Note: the PDK is modified. The flow below ran on ASAP7 with modified .lib files, in which the cells' delays, pin capacitances and power were randomly rescaled. The results are therefore not those of the original ASAP7. The other PDK files (.lef, .gds, wire RC) are unchanged.

===== src/rtl/pwm_capture_pkg.sv =====
// pwm_capture_pkg: shared helpers for the PWM capture block.
//   calc_w    : result/counter width for a given PWM resolution (depth+1)
//   calc_tmax : saturation value of a W-bit period counter (2^W-1), which is
//               both the timeout threshold and the period reported on timeout
package pwm_capture_pkg;

  function automatic int calc_w(input int depth);
    return depth + 1;
  endfunction

  function automatic int calc_tmax(input int w);
    return (1 << w) - 1;
  endfunction

endpackage


===== src/rtl/pwm_capture_if.sv =====
// pwm_capture_if: configuration, PWM lines and per-channel results of the
// capture block.
//   enable_i  : capture enable (low clears all capture state)
//   clk_div_i : strobe divider, one sample every clk_div_i+1 clocks
//   pwm_i     : asynchronous PWM inputs, one bit per channel
//   duty_o    : per channel, W bits: strobes sampled high in last period
//   period_o  : per channel, W bits: strobes between the last two rising edges
//   valid_o   : per channel one-cycle pulse when that channel's results update
//   timeout_o : per channel, 1 = last result produced by timeout
// master drives configuration and lines, slave is the capture block.
interface pwm_capture_if #(
  parameter int n_ch  = 6,
  parameter int depth = 8
);
  import pwm_capture_pkg::*;

  localparam int W = calc_w(depth);

  logic                enable_i;
  logic [15:0]         clk_div_i;
  logic [n_ch-1:0]     pwm_i;
  logic [n_ch*W-1:0]   duty_o;
  logic [n_ch*W-1:0]   period_o;
  logic [n_ch-1:0]     valid_o;
  logic [n_ch-1:0]     timeout_o;

  modport master (
    output enable_i, clk_div_i, pwm_i,
    input  duty_o, period_o, valid_o, timeout_o
  );

  modport slave (
    input  enable_i, clk_div_i, pwm_i,
    output duty_o, period_o, valid_o, timeout_o
  );

endinterface


===== src/rtl/pwm_capture_ch.sv =====
// pwm_capture_ch: one capture channel.
//   clk_i, async_rst_i : clock, asynchronous active-high reset
//   enable_i           : low = synchronous clear of all capture state
//   strobe_i           : time-base sample strobe from the top
//   pwm_i              : asynchronous PWM line
//   duty_o, period_o   : last measurement in strobe units (W bits)
//   valid_o            : one-cycle pulse on update
//   timeout_o          : 1 = last result came from a timeout
module pwm_capture_ch
  import pwm_capture_pkg::*;
#(
  parameter int W = 9
) (
  input  logic         clk_i,
  input  logic         async_rst_i,
  input  logic         enable_i,
  input  logic         strobe_i,
  input  logic         pwm_i,
  output logic [W-1:0] duty_o,
  output logic [W-1:0] period_o,
  output logic         valid_o,
  output logic         timeout_o
);

  localparam logic [W-1:0] C_TMAX    = W'(calc_tmax(W));
  localparam logic [W-1:0] C_ONE     = W'(1);
  localparam logic [W-1:0] C_TMAX_M1 = C_TMAX - C_ONE;

  logic [1:0]   r_sync;
  logic         r_p;
  logic         r_armed;
  logic [W-1:0] r_hi;
  logic [W-1:0] r_per;
  logic [W-1:0] r_duty;
  logic [W-1:0] r_period;
  logic         r_valid;
  logic         r_timeout;

  logic         w_s;
  logic         w_rise;
  logic [W-1:0] w_hi_next;

  assign w_s       = r_sync[1];
  assign w_rise    = w_s & ~r_p;
  assign w_hi_next = r_hi + {{(W-1){1'b0}}, w_s};

  // Synchronizer stage: free-running, independent of enable_i.
  always_ff @(posedge clk_i or posedge async_rst_i) begin
    if (async_rst_i) begin
      r_sync <= 2'b00;
    end else begin
      r_sync <= {r_sync[0], pwm_i};
    end
  end

  // Measurement stage: edge detect, counters and result registers.
  always_ff @(posedge clk_i or posedge async_rst_i) begin
    if (async_rst_i) begin
      r_p       <= 1'b0;
      r_armed   <= 1'b0;
      r_hi      <= '0;
      r_per     <= '0;
      r_duty    <= '0;
      r_period  <= '0;
      r_valid   <= 1'b0;
      r_timeout <= 1'b0;
    end else if (!enable_i) begin
      r_p       <= 1'b0;
      r_armed   <= 1'b0;
      r_hi      <= '0;
      r_per     <= '0;
      r_duty    <= '0;
      r_period  <= '0;
      r_valid   <= 1'b0;
      r_timeout <= 1'b0;
    end else begin
      r_valid <= 1'b0;
      if (strobe_i) begin
        r_p <= w_s;
        if (w_rise) begin
          if (r_armed) begin
            r_duty    <= r_hi;
            r_period  <= r_per;
            r_timeout <= 1'b0;
            r_valid   <= 1'b1;
          end
          // The edge strobe itself opens the next window, so both counts
          // restart at 1 rather than 0.
          r_armed <= 1'b1;
          r_hi    <= C_ONE;
          r_per   <= C_ONE;
        end else if (r_armed) begin
          // Timeout fires on the strobe that brings the window to 2^W-1,
          // so the reported duty (including this sample) never exceeds it.
          if (r_per == C_TMAX_M1) begin
            r_duty    <= w_hi_next;
            r_period  <= C_TMAX;
            r_timeout <= 1'b1;
            r_valid   <= 1'b1;
            r_armed   <= 1'b0;
          end else begin
            r_per <= r_per + C_ONE;
            r_hi  <= w_hi_next;
          end
        end
      end
    end
  end

  assign duty_o    = r_duty;
  assign period_o  = r_period;
  assign valid_o   = r_valid;
  assign timeout_o = r_timeout;

endmodule


===== src/rtl/pwm_capture.sv =====
// pwm_capture: multi-channel PWM high-time / period capture.
//   clk_i       : system clock
//   async_rst_i : asynchronous active-high reset
//   bus         : pwm_capture_if.slave (enable, divider, PWM lines, results)
// The top holds the shared strobe generator; each channel is an independent
// pwm_capture_ch instance.
module pwm_capture
  import pwm_capture_pkg::*;
#(
  parameter int n_ch  = 6,
  parameter int depth = 8
) (
  input  logic          clk_i,
  input  logic          async_rst_i,
  pwm_capture_if.slave  bus
);

  localparam int W = calc_w(depth);

  logic [15:0] r_div_cnt;
  logic        w_strobe;

  // Counter sits at 0 while disabled, so the first enabled cycle strobes.
  assign w_strobe = bus.enable_i & (r_div_cnt == 16'd0);

  // Strobe stage: divider down-counter, reloads clk_div_i on each strobe.
  always_ff @(posedge clk_i or posedge async_rst_i) begin
    if (async_rst_i) begin
      r_div_cnt <= 16'd0;
    end else if (!bus.enable_i) begin
      r_div_cnt <= 16'd0;
    end else if (r_div_cnt == 16'd0) begin
      r_div_cnt <= bus.clk_div_i;
    end else begin
      r_div_cnt <= r_div_cnt - 16'd1;
    end
  end

  for (genvar g = 0; g < n_ch; g++) begin : g_ch
    pwm_capture_ch #(
      .W (W)
    ) u_ch (
      .clk_i       (clk_i),
      .async_rst_i (async_rst_i),
      .enable_i    (bus.enable_i),
      .strobe_i    (w_strobe),
      .pwm_i       (bus.pwm_i[g]),
      .duty_o      (bus.duty_o[g*W +: W]),
      .period_o    (bus.period_o[g*W +: W]),
      .valid_o     (bus.valid_o[g]),
      .timeout_o   (bus.timeout_o[g])
    );
  end

endmodule

===== src/flat_wrapper.sv =====
// flat-port wrapper written by rule: the top's interface ports become plain ports
module pwm_capture_flat import pwm_capture_pkg::*;
#(
  parameter int n_ch  = 6,
  parameter int depth = 8
)
  (clk_i, async_rst_i, bus_enable_i, bus_clk_div_i, bus_pwm_i, bus_duty_o, bus_period_o, bus_valid_o, bus_timeout_o);
  pwm_capture_if #(.n_ch(n_ch), .depth(depth)) bus_i ();
  input  logic clk_i;
  input  logic async_rst_i;
  input wire logic [$bits(bus_i.enable_i)-1:0] bus_enable_i;
  input wire logic [$bits(bus_i.clk_div_i)-1:0] bus_clk_div_i;
  input wire logic [$bits(bus_i.pwm_i)-1:0] bus_pwm_i;
  output wire logic [$bits(bus_i.duty_o)-1:0] bus_duty_o;
  output wire logic [$bits(bus_i.period_o)-1:0] bus_period_o;
  output wire logic [$bits(bus_i.valid_o)-1:0] bus_valid_o;
  output wire logic [$bits(bus_i.timeout_o)-1:0] bus_timeout_o;
  assign bus_i.enable_i = bus_enable_i;
  assign bus_i.clk_div_i = bus_clk_div_i;
  assign bus_i.pwm_i = bus_pwm_i;
  assign bus_duty_o = bus_i.duty_o;
  assign bus_period_o = bus_i.period_o;
  assign bus_valid_o = bus_i.valid_o;
  assign bus_timeout_o = bus_i.timeout_o;
  pwm_capture #(.n_ch(n_ch), .depth(depth)) u_core (.clk_i(clk_i), .async_rst_i(async_rst_i), .bus(bus_i));
endmodule

===== config.mk =====
export PLATFORM = asap7
export DESIGN_NAME = pwm_capture_flat
export DESIGN_NICKNAME = d
export VERILOG_FILES = /design/src/rtl/pwm_capture_pkg.sv /design/src/rtl/pwm_capture_if.sv /design/src/rtl/pwm_capture_ch.sv /design/src/rtl/pwm_capture.sv /design/src/flat_wrapper.sv
export SDC_FILE = /design/constraint.sdc
export NUM_CORES = 1
export LEC_CHECK = 0
export BUFFER_PORTS_ARGS = -buffer_cell BUFx2_ASAP7_75t_R
export CAP_MARGIN = 20
export CORE_MARGIN = 1
export CORE_UTILIZATION = 55
export CORNER = TC
export DETAILED_ROUTE_END_ITERATION = 16
export HOLD_SLACK_MARGIN = 12.0
export PLACE_DENSITY_LB_ADDON = 0.3
export SKIP_CTS_REPAIR_TIMING = 1
export SLEW_MARGIN = 10
export SYNTH_ARGS = -nofsm -noshare
export SYNTH_HDL_FRONTEND = slang
export SYNTH_SLANG_ARGS = --single-unit
export TC_NLDM_LIB_FILES = /design/modified/asap7sc7p5t_AO_RVT_TT_nldm_211120.lib /design/modified/asap7sc7p5t_INVBUF_RVT_TT_nldm_220122.lib /design/modified/asap7sc7p5t_OA_RVT_TT_nldm_211120.lib /design/modified/asap7sc7p5t_SIMPLE_RVT_TT_nldm_211120.lib /design/modified/asap7sc7p5t_SEQ_RVT_TT_nldm_220123.lib
export TNS_END_PERCENT = 50

===== constraint.sdc =====
# times in ps, capacitances in fF
create_clock -name clk_i -period 665 [get_ports clk_i]
set_input_delay 99.75 -clock clk_i [delete_from_list [all_inputs] [get_ports clk_i]]
set_output_delay 99.75 -clock clk_i [all_outputs]
set_load 2 [all_outputs]

===== asap7_excerpts/config.mk =====
# Excerpt of asap7/config.mk
# The design's config.mk overrides what is set with ?=.
export DONT_USE_CELLS          = *x1p*_ASAP7* *xp*_ASAP7*
export DONT_USE_CELLS          += SDF* ICG*
export IO_PLACER_H             ?= M4
export IO_PLACER_V             ?= M5
export PLACE_DENSITY ?= 0.60
export MIN_ROUTING_LAYER       ?= M2
export MIN_CLK_ROUTING_LAYER   ?= M4
export MAX_ROUTING_LAYER       ?= M7

===== asap7_excerpts/tech.lef =====
# Excerpt of asap7/lef/asap7_tech_1x_201209.lef
LAYER M2
  TYPE ROUTING ;
  DIRECTION HORIZONTAL ;
  WIDTH 0.018 ;
  PITCH 0.045 0.036 ;
END M2
LAYER M3
  TYPE ROUTING ;
  DIRECTION VERTICAL ;
  PITCH 0.036 ;
  WIDTH 0.018 ;
END M3
LAYER M4
  TYPE ROUTING ;
  DIRECTION HORIZONTAL ;
  PITCH 0.048 ;
  WIDTH 0.024 ;
END M4
LAYER M5
  TYPE ROUTING ;
  DIRECTION VERTICAL ;
  PITCH 0.048 ;
  WIDTH 0.024 ;
END M5
LAYER M6
  TYPE ROUTING ;
  DIRECTION HORIZONTAL ;
  PITCH 0.064 ;
  WIDTH 0.032 ;
END M6
LAYER M7
  TYPE ROUTING ;
  DIRECTION VERTICAL ;
  PITCH 0.064 ;
  WIDTH 0.032 ;
  TYPE ROUTING ;
  DIRECTION VERTICAL ;
END M7
# Excerpt of asap7/lef/asap7sc7p5t_28_R_1x_220121a.lef
SITE asap7sc7p5t
  CLASS CORE ;
  SIZE 0.054 BY 0.270 ;
END asap7sc7p5t

===== asap7_excerpts/setRC.tcl =====
# Excerpt of asap7/setRC.tcl
# kohm/um and fF/um, for estimates until the routed wires are extracted.
set_layer_rc -layer M2 -resistance 4.62311E-02 -capacitance 1.84542E-01
set_layer_rc -layer M3 -resistance 3.63251E-02 -capacitance 1.53955E-01
set_layer_rc -layer M4 -resistance 2.03083E-02 -capacitance 1.89434E-01
set_layer_rc -layer M5 -resistance 1.93005E-02 -capacitance 1.71593E-01
set_layer_rc -layer M6 -resistance 1.18619E-02 -capacitance 1.76146E-01
set_layer_rc -layer M7 -resistance 1.25311E-02 -capacitance 1.47030E-01
set_wire_rc -signal -resistance 3.23151E-02 -capacitance 1.73323E-01
set_wire_rc -clock -resistance 5.13971E-02 -capacitance 1.44549E-01

===== asap7_excerpts/modified/cells.lib =====
/* Modified .lib (not the original ASAP7 values) */
/* An excerpt, not the whole library; the values are the modified ones that the flow read. It holds,
   for a selection of cell families, the type with the most instances after synthesis (run 1). Some
   cells of the worst setup path after synthesis (run 1) are included. Delay tables are given for
   some arcs of that path, cut to the rows and columns near its slews and loads. Of an arc's
   conditions, only those that set its delay on the path are kept. Further tables are examples, with
   their first few index points only. Units and nominal conditions, the same in each file, are given
   once. Everything else is left out. */
/* /design/modified/asap7sc7p5t_AO_RVT_TT_nldm_211120.lib (modified) */
library (asap7sc7p5t_AO_RVT_TT_nldm_211120) {
  delay_model : table_lookup;
  capacitive_load_unit (1,ff);
  leakage_power_unit : "1pW";
  time_unit : "1ps";
  voltage_unit : "1V";
  nom_voltage : 0.7;
  lu_table_template (delay_template_7x7_x1) {
    variable_1 : input_net_transition;
    variable_2 : total_output_net_capacitance;
  }
  cell (AO21x1_ASAP7_75t_R) {
    area : 0.08748;
    leakage_power () {
      value : 76.4398;
    }
    pin (Y) {
      direction : output;
      function : "(A1 * A2) + (B)";
    }
    pin (A1) {
      direction : input;
      capacitance : 0.417019;
      rise_capacitance : 0.417019;
      fall_capacitance : 0.410609;
    }
    pin (A2) {
      direction : input;
      capacitance : 0.427515;
      rise_capacitance : 0.427515;
      fall_capacitance : 0.427207;
    }
    pin (B) {
      direction : input;
      capacitance : 0.428053;
      rise_capacitance : 0.423382;
      fall_capacitance : 0.428053;
    }
  }
  cell (AO21x2_ASAP7_75t_R) {
    area : 0.10206;
    pin (Y) {
      direction : output;
      function : "(A1 * A2) + (B)";
      timing () {
        related_pin : "A2";
        timing_sense : positive_unate;
        timing_type : combinational;
        cell_fall (delay_template_7x7_x1) {
          index_1 ("10, 20, 40, 80");
          index_2 ("2.88, 5.76, 11.52");
          values ( \
            "39.2304, 47.1667, 60.8298", \
            "43.4171, 51.3078, 65.2307", \
            "51.6092, 59.4723, 73.4308", \
            "63.8791, 72.0886, 86.3204" \
          );
        }
      }
    }
    pin (A1) {
      direction : input;
      capacitance : 0.417254;
      rise_capacitance : 0.417254;
      fall_capacitance : 0.411574;
    }
    pin (A2) {
      direction : input;
      capacitance : 0.42885;
      rise_capacitance : 0.42885;
      fall_capacitance : 0.428548;
    }
    pin (B) {
      direction : input;
      capacitance : 0.429335;
      rise_capacitance : 0.423905;
      fall_capacitance : 0.429335;
    }
  }
}
/* /design/modified/asap7sc7p5t_INVBUF_RVT_TT_nldm_220122.lib (modified) */
library (asap7sc7p5t_INVBUF_RVT_TT_nldm_211120) {
  lu_table_template (delay_template_7x7_x1) {
    variable_1 : input_net_transition;
    variable_2 : total_output_net_capacitance;
  }
  power_lut_template (power_template_7x7_x1) {
    variable_1 : input_transition_time;
    variable_2 : total_output_net_capacitance;
  }
  cell (BUFx2_ASAP7_75t_R) {
    area : 0.0729;
    leakage_power () {
      value : 113.234;
    }
    pin (Y) {
      direction : output;
      function : "A";
      internal_power () {
        related_pin : "A";
        rise_power (power_template_7x7_x1) {
          index_1 ("5, 10");
          index_2 ("1.44, 2.88, 5.76");
          values ( \
            "0.1512, 0.15843, 0.16496", \
            "0.148029, 0.154659, 0.162053" \
          );
        }
      }
    }
    pin (A) {
      direction : input;
      capacitance : 0.352624;
      rise_capacitance : 0.352624;
      fall_capacitance : 0.352592;
    }
  }
  cell (BUFx6f_ASAP7_75t_R) {
    area : 0.1458;
    pin (Y) {
      direction : output;
      function : "A";
      timing () {
        related_pin : "A";
        timing_sense : positive_unate;
        timing_type : combinational;
        cell_fall (delay_template_7x7_x1) {
          index_1 ("20, 40");
          index_2 ("2.88, 5.76, 11.52");
          values ( \
            "19.347, 21.3658, 24.7945", \
            "24.8191, 26.9381, 30.4859" \
          );
        }
      }
    }
    pin (A) {
      direction : input;
      capacitance : 0.793894;
      rise_capacitance : 0.793115;
      fall_capacitance : 0.793894;
    }
  }
  cell (INVx1_ASAP7_75t_R) {
    area : 0.04374;
    leakage_power () {
      value : 42.4618;
    }
    pin (Y) {
      direction : output;
      function : "!A";
      timing () {
        related_pin : "A";
        timing_sense : negative_unate;
        timing_type : combinational;
        cell_rise (delay_template_7x7_x1) {
          index_1 ("5, 10, 20");
          index_2 ("0.72, 1.44, 2.88");
          values ( \
            "7.73601, 11.0222, 17.4446", \
            "9.74328, 13.0098, 19.3904", \
            "12.9844, 17.1008, 23.7044" \
          );
        }
      }
    }
    pin (A) {
      direction : input;
      capacitance : 0.576533;
      rise_capacitance : 0.576533;
      fall_capacitance : 0.576272;
    }
  }
}
/* /design/modified/asap7sc7p5t_OA_RVT_TT_nldm_211120.lib (modified) */
library (asap7sc7p5t_OA_RVT_TT_nldm_211120) {
  lu_table_template (delay_template_7x7_x1) {
    variable_1 : input_net_transition;
    variable_2 : total_output_net_capacitance;
  }
  power_lut_template (power_template_7x7_x1) {
    variable_1 : input_transition_time;
    variable_2 : total_output_net_capacitance;
  }
  cell (OA211x2_ASAP7_75t_R) {
    area : 0.11664;
    pin (Y) {
      direction : output;
      function : "(A1 * B * C) + (A2 * B * C)";
      timing () {
        related_pin : "B";
        timing_sense : positive_unate;
        timing_type : combinational;
        when : "(A1 * A2 * C)";
        cell_fall (delay_template_7x7_x1) {
          index_1 ("5, 10, 20");
          index_2 ("1.44, 2.88");
          values ( \
            "41.7571, 46.5279", \
            "43.8341, 48.6449", \
            "47.7616, 52.5492" \
          );
        }
      }
    }
    pin (A1) {
      direction : input;
      capacitance : 0.385593;
      rise_capacitance : 0.381667;
      fall_capacitance : 0.385593;
    }
    pin (A2) {
      direction : input;
      capacitance : 0.408357;
      rise_capacitance : 0.408154;
      fall_capacitance : 0.408357;
    }
    pin (B) {
      direction : input;
      capacitance : 0.311111;
      rise_capacitance : 0.311111;
      fall_capacitance : 0.306164;
    }
    pin (C) {
      direction : input;
      capacitance : 0.319519;
      rise_capacitance : 0.319519;
      fall_capacitance : 0.312726;
    }
  }
  cell (OAI22x1_ASAP7_75t_R) {
    area : 0.1458;
    leakage_power () {
      value : 207.614;
    }
    pin (Y) {
      direction : output;
      function : "(!A1 * !A2) + (!B1 * !B2)";
      timing () {
        related_pin : "B1";
        timing_sense : negative_unate;
        timing_type : combinational;
        when : "(A1 * A2 * !B2)";
        cell_rise (delay_template_7x7_x1) {
          index_1 ("10, 20, 40");
          index_2 ("0.72, 1.44");
          values ( \
            "16.0621, 19.4483", \
            "19.1252, 22.5897", \
            "23.8862, 27.9839" \
          );
        }
      }
      internal_power () {
        related_pin : "B2";
        when : "(!A1 * A2 * !B1)";
        rise_power (power_template_7x7_x1) {
          index_1 ("5, 10");
          index_2 ("0.72, 1.44, 2.88");
          values ( \
            "0.386709, 0.387553, 0.389122", \
            "0.380587, 0.380735, 0.384953" \
          );
        }
      }
    }
    pin (A1) {
      direction : input;
      capacitance : 0.845513;
      rise_capacitance : 0.832834;
      fall_capacitance : 0.845513;
    }
    pin (A2) {
      direction : input;
      capacitance : 0.954478;
      rise_capacitance : 0.954478;
      fall_capacitance : 0.952969;
    }
    pin (B1) {
      direction : input;
      capacitance : 0.773211;
      rise_capacitance : 0.771885;
      fall_capacitance : 0.773211;
    }
    pin (B2) {
      direction : input;
      capacitance : 0.886214;
      rise_capacitance : 0.886214;
      fall_capacitance : 0.873977;
    }
  }
}
/* /design/modified/asap7sc7p5t_SIMPLE_RVT_TT_nldm_211120.lib (modified) */
library (asap7sc7p5t_SIMPLE_RVT_TT_nldm_211120) {
  lu_table_template (delay_template_7x7_x1) {
    variable_1 : input_net_transition;
    variable_2 : total_output_net_capacitance;
  }
  cell (AND3x1_ASAP7_75t_R) {
    area : 0.08748;
    leakage_power () {
      value : 67.5092;
    }
    pin (Y) {
      direction : output;
      function : "(A * B * C)";
      timing () {
        related_pin : "A";
        timing_sense : positive_unate;
        timing_type : combinational;
        cell_rise (delay_template_7x7_x1) {
          index_1 ("5, 10, 20");
          index_2 ("0.72, 1.44");
          values ( \
            "20.37, 23.8876", \
            "21.5751, 25.1367", \
            "24.2405, 27.6998" \
          );
        }
      }
    }
    pin (A) {
      direction : input;
      capacitance : 0.418726;
      rise_capacitance : 0.418262;
      fall_capacitance : 0.418726;
    }
    pin (B) {
      direction : input;
      capacitance : 0.392641;
      rise_capacitance : 0.392641;
      fall_capacitance : 0.384182;
    }
    pin (C) {
      direction : input;
      capacitance : 0.392126;
      rise_capacitance : 0.392126;
      fall_capacitance : 0.382887;
    }
  }
  cell (NAND2x1_ASAP7_75t_R) {
    area : 0.08748;
    leakage_power () {
      value : 56.566;
    }
    pin (Y) {
      direction : output;
      function : "(!A) + (!B)";
      timing () {
        related_pin : "A";
        timing_sense : negative_unate;
        timing_type : combinational;
        cell_rise (delay_template_7x7_x1) {
          index_1 ("5, 10");
          index_2 ("0.72, 1.44");
          values ( \
            "14.3204, 18.411", \
            "16.6876, 20.9125" \
          );
        }
      }
    }
    pin (A) {
      direction : input;
      capacitance : 0.722834;
      rise_capacitance : 0.722834;
      fall_capacitance : 0.696399;
    }
    pin (B) {
      direction : input;
      capacitance : 0.722942;
      rise_capacitance : 0.721855;
      fall_capacitance : 0.722942;
    }
  }
  cell (NOR2x1_ASAP7_75t_R) {
    area : 0.08748;
    leakage_power () {
      value : 82.0628;
    }
    pin (Y) {
      direction : output;
      function : "(!A * !B)";
      timing () {
        related_pin : "A";
        timing_sense : negative_unate;
        timing_type : combinational;
        cell_rise (delay_template_7x7_x1) {
          index_1 ("5, 10");
          index_2 ("0.72, 1.44");
          values ( \
            "12.4398, 16.2004", \
            "14.4552, 18.2454" \
          );
        }
      }
    }
    pin (A) {
      direction : input;
      capacitance : 0.781061;
      rise_capacitance : 0.75172;
      fall_capacitance : 0.781061;
    }
    pin (B) {
      direction : input;
      capacitance : 0.7934;
      rise_capacitance : 0.7934;
      fall_capacitance : 0.791474;
    }
  }
  cell (OR3x1_ASAP7_75t_R) {
    area : 0.08748;
    leakage_power () {
      value : 92.8593;
    }
    pin (Y) {
      direction : output;
      function : "(A) + (B) + (C)";
    }
    pin (A) {
      direction : input;
      capacitance : 0.390396;
      rise_capacitance : 0.390396;
      fall_capacitance : 0.389012;
    }
    pin (B) {
      direction : input;
      capacitance : 0.365021;
      rise_capacitance : 0.35755;
      fall_capacitance : 0.365021;
    }
    pin (C) {
      direction : input;
      capacitance : 0.36521;
      rise_capacitance : 0.357042;
      fall_capacitance : 0.36521;
    }
  }
  cell (OR5x1_ASAP7_75t_R) {
    area : 0.11664;
    pin (Y) {
      direction : output;
      function : "(A) + (B) + (C) + (D) + (E)";
      timing () {
        related_pin : "D";
        timing_sense : positive_unate;
        timing_type : combinational;
        cell_fall (delay_template_7x7_x1) {
          index_1 ("40, 80, 160");
          index_2 ("0.72, 1.44");
          values ( \
            "61.1614, 66.5628", \
            "67.6569, 73.1983", \
            "76.9268, 82.6939" \
          );
        }
      }
    }
    pin (A) {
      direction : input;
      capacitance : 0.340996;
      rise_capacitance : 0.340996;
      fall_capacitance : 0.340096;
    }
    pin (B) {
      direction : input;
      capacitance : 0.30998;
      rise_capacitance : 0.302383;
      fall_capacitance : 0.30998;
    }
    pin (C) {
      direction : input;
      capacitance : 0.308884;
      rise_capacitance : 0.301069;
      fall_capacitance : 0.308884;
    }
    pin (D) {
      direction : input;
      capacitance : 0.3093;
      rise_capacitance : 0.301647;
      fall_capacitance : 0.3093;
    }
    pin (E) {
      direction : input;
      capacitance : 0.333923;
      rise_capacitance : 0.325716;
      fall_capacitance : 0.333923;
    }
  }
  cell (TIEHIx1_ASAP7_75t_R) {
    area : 0.04374;
    leakage_power () {
      value : 0.657625;
    }
    pin (H) {
      direction : output;
      function : "1";
    }
  }
  cell (XNOR2x2_ASAP7_75t_R) {
    area : 0.16038;
    leakage_power () {
      value : 215.249;
    }
    pin (Y) {
      direction : output;
      function : "(A * B) + (!A * !B)";
      timing () {
        related_pin : "A";
        timing_sense : positive_unate;
        timing_type : combinational;
        when : "B";
        cell_rise (delay_template_7x7_x1) {
          index_1 ("5, 10");
          index_2 ("1.44, 2.88");
          values ( \
            "21.0035, 24.5481", \
            "22.1109, 25.655" \
          );
        }
      }
    }
    pin (A) {
      direction : input;
      capacitance : 0.758671;
      rise_capacitance : 0.755347;
      fall_capacitance : 0.758671;
    }
    pin (B) {
      direction : input;
      capacitance : 0.733471;
      rise_capacitance : 0.733471;
      fall_capacitance : 0.651901;
    }
  }
}
/* /design/modified/asap7sc7p5t_SEQ_RVT_TT_nldm_220123.lib (modified) */
library (asap7sc7p5t_SEQ_RVT_TT_nldm_220123) {
  lu_table_template (delay_template_7x7) {
    variable_1 : input_net_transition;
    variable_2 : total_output_net_capacitance;
  }
  power_lut_template (passive_power_template_7x1) {
    variable_1 : input_transition_time;
  }
  cell (DFFASRHQNx1_ASAP7_75t_R) {
    area : 0.37908;
    leakage_power () {
      value : 190.446;
    }
    pin (QN) {
      direction : output;
      function : "IQN";
      timing () {
        related_pin : "CLK";
        timing_sense : non_unate;
        timing_type : rising_edge;
        cell_fall (delay_template_7x7) {
          index_1 ("5, 10");
          index_2 ("1.44, 2.88");
          values ( \
            "66.2716, 76.6264", \
            "68.238, 78.5978" \
          );
        }
      }
    }
    pin (CLK) {
      direction : input;
      capacitance : 0.3194;
      rise_capacitance : 0.3194;
      fall_capacitance : 0.318156;
      internal_power () {
        when : "(!D * !RESETN * !SETN * !QN)";
        rise_power (passive_power_template_7x1) {
          index_1 ("5, 10, 20");
          values ( \
            "0.37649, 0.372392, 0.365511" \
          );
        }
      }
    }
    pin (D) {
      direction : input;
      capacitance : 0.387559;
      rise_capacitance : 0.387559;
      fall_capacitance : 0.385541;
    }
    pin (RESETN) {
      direction : input;
      capacitance : 0.510455;
      rise_capacitance : 0.510455;
      fall_capacitance : 0.508754;
    }
    pin (SETN) {
      direction : input;
      capacitance : 0.74482;
      rise_capacitance : 0.743296;
      fall_capacitance : 0.74482;
    }
    ff (IQN,IQNN) {
      clear : "!SETN";
      clocked_on : "CLK";
      next_state : "!D";
      preset : "!RESETN";
    }
  }
}

The following results are with the modified .lib, not the original.
* The excerpt's cells in the synthesized netlist (run 1) *
instances and area
  cell                           number  area of all instances (um^2)
  DFFASRHQNx1                    268     101.593
  BUFx2                          262     19.100
  INVx1                          237     10.366
  AO21x1                         124     10.848
  AND3x1                         121     10.585
  OAI22x1                        100     14.580
  OR3x1                          75      6.561
  NAND2x1                        49      4.287
  OA211x2                        43      5.016
  XNOR2x2                        41      6.576
  NOR2x1                         39      3.412
  OR5x1                          29      3.383
  BUFx6f                         3       0.437
  AO21x2                         1       0.102
  TIEHIx1                        1       0.044
  types not in the excerpt (21)  367     40.664
  total                          1760    237.552

* Worst setup path after synthesis (run 1), arc by arc *
OpenSTA, ideal clock, no wires.

start of the path
  kind = reg2reg
  clock arrival at the launching flip-flop = 0.0 ps

arc by arc
  cell         timing arc  transitions  input slew (ps)  fanout  output load (fF)  arc delay (ps)  arrival at the output (ps)
  DFFASRHQNx1  CLK->QN     rise->fall   0.0              5       2.65              73.0            73.0
  OR5x1        D->Y        fall->fall   41.6             2       1.11              64.4            137.4
  OR5x1        E->Y        fall->fall   23.0             5       2.76              71.5            208.9
  AO21x2       A2->Y       fall->fall   36.7             5       3.35              51.5            260.5
  BUFx6f       A->Y        fall->fall   24.8             10      3.30              21.0            281.4
  OA211x2      B->Y        fall->fall   8.0              1       0.77              40.8            322.2
  OAI22x1      B1->Y       fall->rise   15.8             1       0.39              16.3            338.5

end of the path
  data arrival time = 338.5 ps
  data required time = 632.6 ps
  slack = 294.1 ps

The following results are with the modified .lib, not the original.
==> run metrics, run 1 <==
top-count cell post-synth=DFFASRHQNx1; power density cells=4860 nW/um^2; post-layout instance area=between 200 and 300 sq um; cell taking the most area after synthesis=DFFASRHQNx1; max_cap viols=0; Primary FF master, synth=DFFASRHQNx1; unique cell type count in the Yosys netlist=36; FP Rows=76; area grow syn2layout=7.32%; Clock Path Buffers=3; CTS tree=done; first-pass GRT wire length=7620 um; Clock Pin Slew Worst Setup and Hold Paths=between 10 and 15 ps; R2R Path End=u_core.g_ch[2].u_ch.duty_o[0]; Critical-path top delay cell=AO21x1; largest net degree at the start of global routing=between 100 and 150; number of buffer and inverter stages on the critical path=0; WL/cell=between 2 and 2.5 um; Crit. path cell count=5; Post-DRT Antenna Nets=0; drt via density=7.90; slew at the pin closest to its max-slew limit=216 ps; mapped cell area=238 sq um; final WL=between 4000 and 5000 um; Critical Path Start Type=flop; share of layout cells above drive strength 1=roughly 22%; P_leak=146 nW; Gate Count Post-Synth=1,760; # DRC=0; sequential area share after synthesis=42.8%; clock skew=5.29 ps; Placed Area=245 sq um; yosys warns=1; async set-or-reset flop fraction in the synthesized netlist=100%; worst-path maximum fanout=13; Hold Vio Cnt, Final=0; Starting Density=55.8%; Slew HR=about 33%; Ant. Diodes=0; detailed-router iteration count before antenna repair=4; Skew-Pair Late Insertion Delay=~83 ps; Tcrit/Tclk final=between 70% and 80%; CTS Buf Count=40; vias in the first global route=between 15,000 and 20,000; Total GRT Usage=11.1%; largest cells by area after synthesis=DFFASRHQNx1 43%, BUFx2 8.0%, OAI22x1 6.1%; final setup violation count=0; CP top delay family=compound AO/OA/AOI/OAI gates; top-area cell type share of the netlist area=between 40% and 50%; TNS Setup=0 ps; core area=roughly 430 sq um; Critical Path RT=724 ps; most common library cells after synthesis=268 x DFFASRHQNx1, 262 x BUFx2, 237 x INVx1, 124 x AO21x1, 121 x AND3x1; fin nets=1,976; WP data arrival=531 ps; CP peak stage delay=~100 ps; crit path capture type=flop; H-Tree Depth=2; Max Clk Rate=2120 MHz; hold crit path type=input pin to asynchronous set/reset pin; DP HPWL=roughly 3300 um; GRT Residual Overflow=0; Root Buffer=BUFx4; PortBufs=about 140; reg-to-reg slack, setup=194 ps; status=finished, final reports clean; Die H=~23 um; Die W=22.8 um; Setup Crit Path Kind=flop to flop; die area=519 sq um; Worst VDD drop=between 0.0015 and 0.002 V; vias=~17,000; RD Place Congestion=roughly 0.56; Final min period=about 470 ps; number of I/O pins=between 100 and 150; Most Frequent Cell on Critical Path=AO21x1; worst path cell trace=OR4x1, OR5x1, AOI21x1, AO21x1, AO21x1; max-slew violation count=0; Synth Register Bits=268; clock sinks=between 200 and 300; FF-to-FF path depth=5; worst reg2reg startpoint=u_core.g_ch[2].u_ch.r_per[3]; Mean Syn Cell Area=between 0.1 and 0.15 sq um; initial drt markers=570; RSZ-0062 raised after global routing=false
[worst max path at each step]
stage	slack [ps]	from	end
floorplan	2	async_rst_i	u_core.g_ch[0].u_ch.duty_o[0]
global placement	207	u_core.g_ch[1].u_ch.r_per[3]	u_core.g_ch[1].u_ch.duty_o[0]
detailed placement	194	u_core.g_ch[2].u_ch.r_per[3]	u_core.g_ch[2].u_ch.duty_o[0]
CTS	197	u_core.g_ch[2].u_ch.r_per[3]	u_core.g_ch[2].u_ch.duty_o[0]
global route	180	u_core.g_ch[1].u_ch.r_per[3]	u_core.g_ch[1].u_ch.duty_o[0]
finish	194	u_core.g_ch[2].u_ch.r_per[3]	u_core.g_ch[2].u_ch.duty_o[0]
[worst reg2reg max path: stages, from the launching register on]
cell and delay (ps):
DFFASRHQNx1 88, OR4x1 57, OR5x1 94, AOI21x1 59, AO21x1 105, AO21x1 46
[per-layer routing]
layer	routed length (um)	part of all wire [%]	GRT usage (%)
M2	1720	36	26.7
M3	2370	49	22.3
M4	549	11	2.81
M5	158	3.3	2.84
M6	0	0	0
M7	0	0	0
[state kept, by name, indices dropped and copies added (netlist names)]
register                    flops
u_core.r_div_cnt               16
u_core.g_ch.u_ch.r_sync        12
u_core.g_ch.u_ch.duty_o        54
u_core.g_ch.u_ch.r_p            6
u_core.g_ch.u_ch.valid_o        6
u_core.g_ch.u_ch.r_per         54
u_core.g_ch.u_ch.timeout_o      6
u_core.g_ch.u_ch.period_o      54
u_core.g_ch.u_ch.r_armed        6
u_core.g_ch.u_ch.r_hi          54
[per-stage QoR]
stage | total power [W] | instances | utilization (%) | hold WS [ps] | worst slack, ps
global placement | 0.000887 | 2053 | 57.5 | 53.0 | 207
CTS | 0.00124 | 2123 | 59.7 | 10.7 | 197
global route | 0.00128 | 2131 | 59.9 | 21.9 | 180
detailed placement | 0.000891 | 2053 | 57.5 | 53.0 | 194
floorplan | 0.000874 | 2027 | - | 52.6 | 2.06
finish | 0.00124 | 2131 | 59.9 | 28.0 | 194
[report_power, final]
group / internal [W] / total, W / leakage (nW) / switching (W)
logic: 0.000175 / 0.000353 / 111 / 0.000178
registers: 0.000483 / 0.000537 / 25.7 / 0.0000534
clock network: 0.000213 / 0.000348 / 9.72 / 0.000135
total: 0.000872 / 0.00124 / 146 / 0.000366
[cell families (layout without fill, tap and decap cells)]
family	after synthesis	after routing	synth area share, %
other	1	268	0.0184
AND/OR/NAND/NOR	499	499	19.9
XOR/XNOR	49	49	3.31
AO/OA/AOI/OAI	430	430	21.0
buffers and inverters	513	465	13.0
flip-flops	268	268	42.8
[cells in the final DEF (no fill, tap or decap), types with 42 or more instances in the layout]
master,Yosys,final
NAND2x1,49,49
DFFASRHQNx1,268,268
AO21x1,124,123
OR3x1,75,75
TIEHIx1,1,268
OA211x2,43,43
OAI21x1,42,42
INVx1,237,236
AND4x1,64,64
OAI22x1,100,100
AND3x1,121,121
BUFx2,262,166
OA21x2,45,45
[cell type report]
type / count / area [sq um]
Fill cell: 2268 / 171
Multi-Input combinational cell: 978 / 105
Sequential cell: 268 / 102
Timing Repair Buffer: 158 / 12.5
Tie cell: 268 / 11.7
Inverter: 237 / 10.4
Clock buffer: 66 / 9.03
Tap cell: 152 / 4.43
Clock inverter: 4 / 0.233
(Power assumes the default switching activity.)
==> run 2, diff against run 1 <==
==> constraint.sdc (replaced) <==
# times in ps, capacitances in fF
create_clock -name clk_i -period 430 [get_ports clk_i]
set_input_delay 64.5 -clock clk_i [delete_from_list [all_inputs] [get_ports clk_i]]
set_output_delay 64.5 -clock clk_i [all_outputs]
set_load 2 [all_outputs]
The following results are with the modified .lib, not the original.
==> run 2 against run 1 <==
Effect of this change:
- first-iteration DRC count fell by 26%
- clock skew rose by 1.5 ps
- final cell count rose by 4.0%
- count of clock-buffer cells in the layout fell by 3
- core utilization increased by 2.2 points
- critical path depth is the same
- sequential power rose by 52%
- clock power increased by 55%
- setup slack worse by 160 ps
- routed wire length rose by 4.3%
- die area did not move
- sequential share of layout area fell by 1.4 points
- largest power group unchanged
==> run metrics, run 2 (synthesis results as in run 1) <==
Root Buffer=BUFx4; first-pass GRT wire length=7770 um; share of layout cells above drive strength 1=between 20% and 30%; register area=102 sq um; hold crit path type=input pin to asynchronous set/reset pin; CTS tree=done; Worst VDD drop=~0.0026 V; P_leak=approximately 160 nW; drt via density=7.82; H-Tree Depth=2; Setup Crit Path Kind=flop to flop; final setup violation count=0; GRT M3 Usage=23.1%; power density cells=7400 nW/um^2; slew at the pin closest to its max-slew limit=approximately 130 ps; GR Layer Usage M4=between 3 and 4%; GRT Max-Usage Layer=M2; Die W=roughly 23 um; Starting Density=between 50% and 60%; CP Launch Point=u_core.g_ch[4].u_ch.r_per[1]; FP Rows=76; core area=426 sq um; GR Layer Usage M2=about 27%; CTS Buf Count=40; GRT Residual Overflow=0; clock skew=between 6 and 7 ps; placed cells=~2,100; RD Place Congestion=approximately 0.57; max_cap viols=0; max-slew violation count=0; Hold Vio Cnt, Final=0; Final min period=approximately 400 ps; most frequent cells in the layout=268 x DFFASRHQNx1, 268 x TIEHIx1, 236 x INVx1; detailed-router iteration count before antenna repair=4; TNS Setup=0 ps; crit path capture type=flop; Skew-Pair Late Insertion Delay=86 ps; clock sinks=around 270; fin nets=~2,100; Place WS=about 38 ps; Slew HR=between 60% and 70%; die area=roughly 520 sq um; # fillers=between 2,000 and 2,500; Comb pwr share=just over 30%; # DRC=0; Finished Layout Cells=between 2,000 and 2,500; Tcrit/Tclk final=roughly nine tenths; Psw=a little under 0.0006 W; Final Worst Setup Slack=between 30 and 40 ps; status=finished, final reports clean; vias in the first global route=15,200; initial drt markers=~420; sequential share of power=a little over two fifths; PortBufs=approximately 140; vias=approximately 17,000; area grow syn2layout=11.2%; Multi-input gate area=105 sq um; Critical Path Start Type=flop; Clock Path Buffers=3; Total GRT Usage=between 10 and 15%; largest net degree at the start of global routing=roughly 110; Ant. Diodes=0; number of I/O pins=145; DP HPWL=3480 um; worst reg2reg startpoint=u_core.g_ch[4].u_ch.r_per[1]; final WL=roughly 5000 um; sw frac=~30%; WL/cell=2.26 um; Clock power frac=between 20% and 30%; cell internal pwr=0.00137 W; Post-DRT Antenna Nets=0; Critical Path RT=approximately 490 ps; worst-path maximum fanout=14; Die H=22.8 um; RSZ-0062 raised after global routing=false; Clock Pin Slew Worst Setup and Hold Paths=~11 ps; WP data arrival=~450 ps; Max Clk Rate=around 2600 MHz
[run 2: final cells by class]
class	count	area share [%]
clock inverter	7	0.182
timing repair buffer	244	8.23
inverter	237	3.95
sequential	268	38.5
tie	268	4.44
clock buffer	63	3.28
tap	152	1.68
multi-input combinational	978	39.8
[run 2: power groups by stage]
stage | combinational (W) | clock [W] | sequential (W)
5_1_grt | 0.000628 | 0.000574 | 0.000821
3_3_place_gp | 0.000580 | 0 | 0.000826
6_report | 0.000600 | 0.000538 | 0.000817
4_1_cts | 0.000589 | 0.000546 | 0.000815
2_1_floorplan | 0.000562 | 0 | 0.000789
3_5_place_dp | 0.000587 | 0 | 0.000828
[run 2: critical path: stages, from the launching register on]
cell         delay (ps)
DFFASRHQNx1          87
OR4x1                51
OR4x1                61
AO21x1               72
OA211x2              75
OAI22x1              18
[run 2: final timing paths]
path / slack, ps / cells after the start / to
min reg2reg: 52 / 1 / u_core.g_ch[4].u_ch.r_sync[1]
min: 20 / 4 / u_core.g_ch[2].u_ch.valid_o
min in group clk_i: 21 / 3 / u_core.r_div_cnt[0]
max: 38 / 5 / u_core.g_ch[4].u_ch.r_hi[4]
max reg2reg: 38 / 5 / u_core.g_ch[4].u_ch.r_hi[4]
max in group asynchronous: 308 / 5 / u_core.g_ch[1].u_ch.r_per[4]
[run 2: metrics by stage]
| stage | util, % | power (W) | area (sq um) | hold slack [ps] |
|---|---|---|---|---|
| global route | 62.1 | 0.00202 | 264 | 13.3 |
| floorplan | - | 0.00135 | 249 | 52.6 |
| detailed placement | 59.1 | 0.00142 | 252 | 53.3 |
| CTS | 61.3 | 0.00195 | 261 | -28.5 |
| finish | 62.1 | 0.00195 | 264 | 20.1 |
| global placement | 59.1 | 0.00141 | 252 | 52.9 |
[run 2: metal layers]
metal | wire (um) | share of wire [%] | vias to the layer above
M3 | 2540 | 51 | 1297
M4 | 610 | 12 | 162
M1 | - | - | 6277
M7 | 0 | 0 | -
M6 | 0 | 0 | 0
M5 | 132 | 2.6 | 2
M2 | 1720 | 34 | 9591
==> run 3, diff against run 2 <==
--- a/config.mk
+++ b/config.mk
@@ -6,9 +6,8 @@
 export NUM_CORES = 1
 export LEC_CHECK = 0
 export BUFFER_PORTS_ARGS = -buffer_cell BUFx2_ASAP7_75t_R
-export CAP_MARGIN = 20
 export CORE_MARGIN = 1
-export CORE_UTILIZATION = 55
+export CORE_UTILIZATION = 59
 export CORNER = TC
 export DETAILED_ROUTE_END_ITERATION = 16
 export HOLD_SLACK_MARGIN = 12.0
==> constraint.sdc (replaced) <==
# times in ps, capacitances in fF
create_clock -name clk_i -period 365 [get_ports clk_i]
set_input_delay 54.75 -clock clk_i [delete_from_list [all_inputs] [get_ports clk_i]]
set_output_delay 54.75 -clock clk_i [all_outputs]
set_load 2 [all_outputs]
The following results are with the modified .lib, not the original.
==> run 3 against run 2 <==
Effect of this change:
- final cell count up 3.4%
- core utilization up 6.7 points
- critical path type unchanged
- setup slack worse by 30 ps
- sequential power up 15%
- clock power up 19%
- sequential cell count unchanged
- final area up 4.2%
- maximum frequency up 9.7%
- power up 21%
- sequential share of layout area down 1.6 points
==> run metrics, run 3 (synthesis results as in run 1) <==
power density cells=around 8600 nW/um^2; GRT Residual Overflow=0; post-layout power=around 0.0024 W; M4 routed WL=636 um; core area=~400 sq um; hold path cells=4; wl on M2=approximately 1700 um; Max Clk Rate=about 2800 MHz; Worst VDD drop=around 0.0031 V; vias in the first global route=between 15,000 and 20,000; FF-to-FF path depth=6; clock sinks=about 270; final WL=approximately 5000 um; post-layout instance area=275 sq um; M3 wire length=2520 um; Ant. Diodes=0; Slew HR=70.2%; Die W=about 22 um; most frequent cells in the layout=268 x DFFASRHQNx1, 268 x TIEHIx1, 236 x INVx1; Min-Delay Endpoint=u_core.g_ch[0].u_ch.r_sync[0]; WL/cell=approximately 2.2 um; largest net degree at the start of global routing=74; area grow syn2layout=15.9%; Finished Layout Cells=2,292; Die H=approximately 22 um; initial drt markers=437; hold crit path type=input pin to flop; vias=17,600; Final min period=357 ps; Comb pwr share=33.5%; Critical Path RT=roughly 420 ps; Psw=0.000696 W; CTS Buf Count=40; number of I/O pins=between 100 and 150; Placed Area=262 sq um; Total GRT Usage=about an eighth; Skew-Pair Late Insertion Delay=a little over 80 ps; Hold Vio Cnt, Final=0; Starting Density=59.3%; drt via density=just under 8; clock skew=5.45 ps; Clock power frac=between 20% and 30%; Core Util, Final=a little under 70%; Setup Crit Path Kind=flop to flop; final setup violation count=0; RSZ-0062 raised after global routing=false; die area=slightly below 500 sq um; worst-path maximum fanout=9; RD Place Congestion=0.571; Tcrit/Tclk final=97.9%; sw frac=slightly below 30%; share of layout cells above drive strength 1=27.8%; DP HPWL=between 3000 and 4000 um; # DRC=0; Clock Pin Slew Worst Setup and Hold Paths=approximately 11 ps; max-slew violation count=0; Critical Path Start Type=flop; Clock Path Buffers=3; FP Rows=74; CTS tree=done; reg-to-reg slack, setup=around 7.8 ps; slew at the pin closest to its max-slew limit=95.4 ps; worst reg2reg startpoint=u_core.g_ch[5].u_ch.r_per[7]; status=finished, final reports clean; top sig layer=M5; cell internal pwr=about 0.0017 W; R2R Path End=u_core.g_ch[5].u_ch.r_per[4]; crit path capture type=flop; H-Tree Depth=2; placed cells=approximately 2,200; Post-DRT Antenna Nets=0; sequential share of power=about 40%; fin nets=2,144; max_cap viols=0; PortBufs=144; first-pass GRT wire length=a little under 8000 um; Root Buffer=BUFx4; hold_sp=bus_pwm_i[0]; detailed-router iteration count before antenna repair=4; P_leak=182 nW; WP data arrival=416 ps
-- run 3: cell count changes in the layout (fill, tap and decap cells not counted) --
cell | previous run | this run
INVx3 | 3 | 0
INVx2 | 3 | 2
BUFx6f | 54 | 127
BUFx4f | 8 | 11
BUFx2 | 205 | 211
BUFx8 | 35 | 36
-- run 3: worst max-delay path: stages, from the launching register on --
cell and delay [ps]:
DFFASRHQNx1 68, OR5x1 65, OR5x1 60, AO21x2 47, BUFx6f 21, NAND2x2 21, AO221x1 51
-- run 3: final cells by class --
class / instances / area, sq um
Tap cell: 148 / 4.32
Inverter: 237 / 10.4
Fill cell: 2061 / 125
Sequential cell: 268 / 102
Multi-Input combinational cell: 978 / 105
Clock buffer: 64 / 8.97
Timing Repair Buffer: 326 / 33.0
Tie cell: 268 / 11.7
Clock inverter: 3 / 0.204
-- run 3: per-stage QoR --
step	TNS [ps]	hold slack [ps]	setup WS, ps
final	0	20.2	7.75
after global routing	0	14.0	0.897
after CTS	0	-33.4	10.8
after detailed placement	0	53.2	8.71
after global placement	0	52.8	13.9
after floorplan	-52.2	42.9	-5.87
-- run 3: how the worst max path moves through the flow --
stage | end | cells after the start | from
floorplan | u_core.g_ch[5].u_ch.r_hi[1] | 6 | u_core.g_ch[5].u_ch.r_per[6]
global placement | u_core.g_ch[5].u_ch.period_o[3] | 7 | u_core.g_ch[5].u_ch.r_per[7]
detailed placement | u_core.g_ch[5].u_ch.period_o[6] | 7 | u_core.g_ch[5].u_ch.r_per[6]
CTS | u_core.g_ch[5].u_ch.period_o[7] | 7 | u_core.g_ch[5].u_ch.r_per[6]
global route | u_core.g_ch[5].u_ch.r_per[4] | 6 | u_core.g_ch[5].u_ch.r_per[7]
finish | u_core.g_ch[5].u_ch.r_per[4] | 6 | u_core.g_ch[5].u_ch.r_per[7]
-- run 3: power by group through the flow --
stage                     Combinational (W)  Clock (W)  Sequential [W]
final                              0.000793   0.000639        0.000937
after global routing               0.000828   0.000675        0.000941
after global placement             0.000763          0        0.000948
after CTS                          0.000777   0.000643        0.000936
after detailed placement           0.000774          0        0.000950
after floorplan                    0.000662          0        0.000929
-- run 3: routing by layer --
layer	GRT usage [%]	vias to the layer above
M5	2.83	0
M3	25.1	1422
M6	0	0
M1	-	6438
M4	2.73	150
M7	0	-
M2	29.5	9621
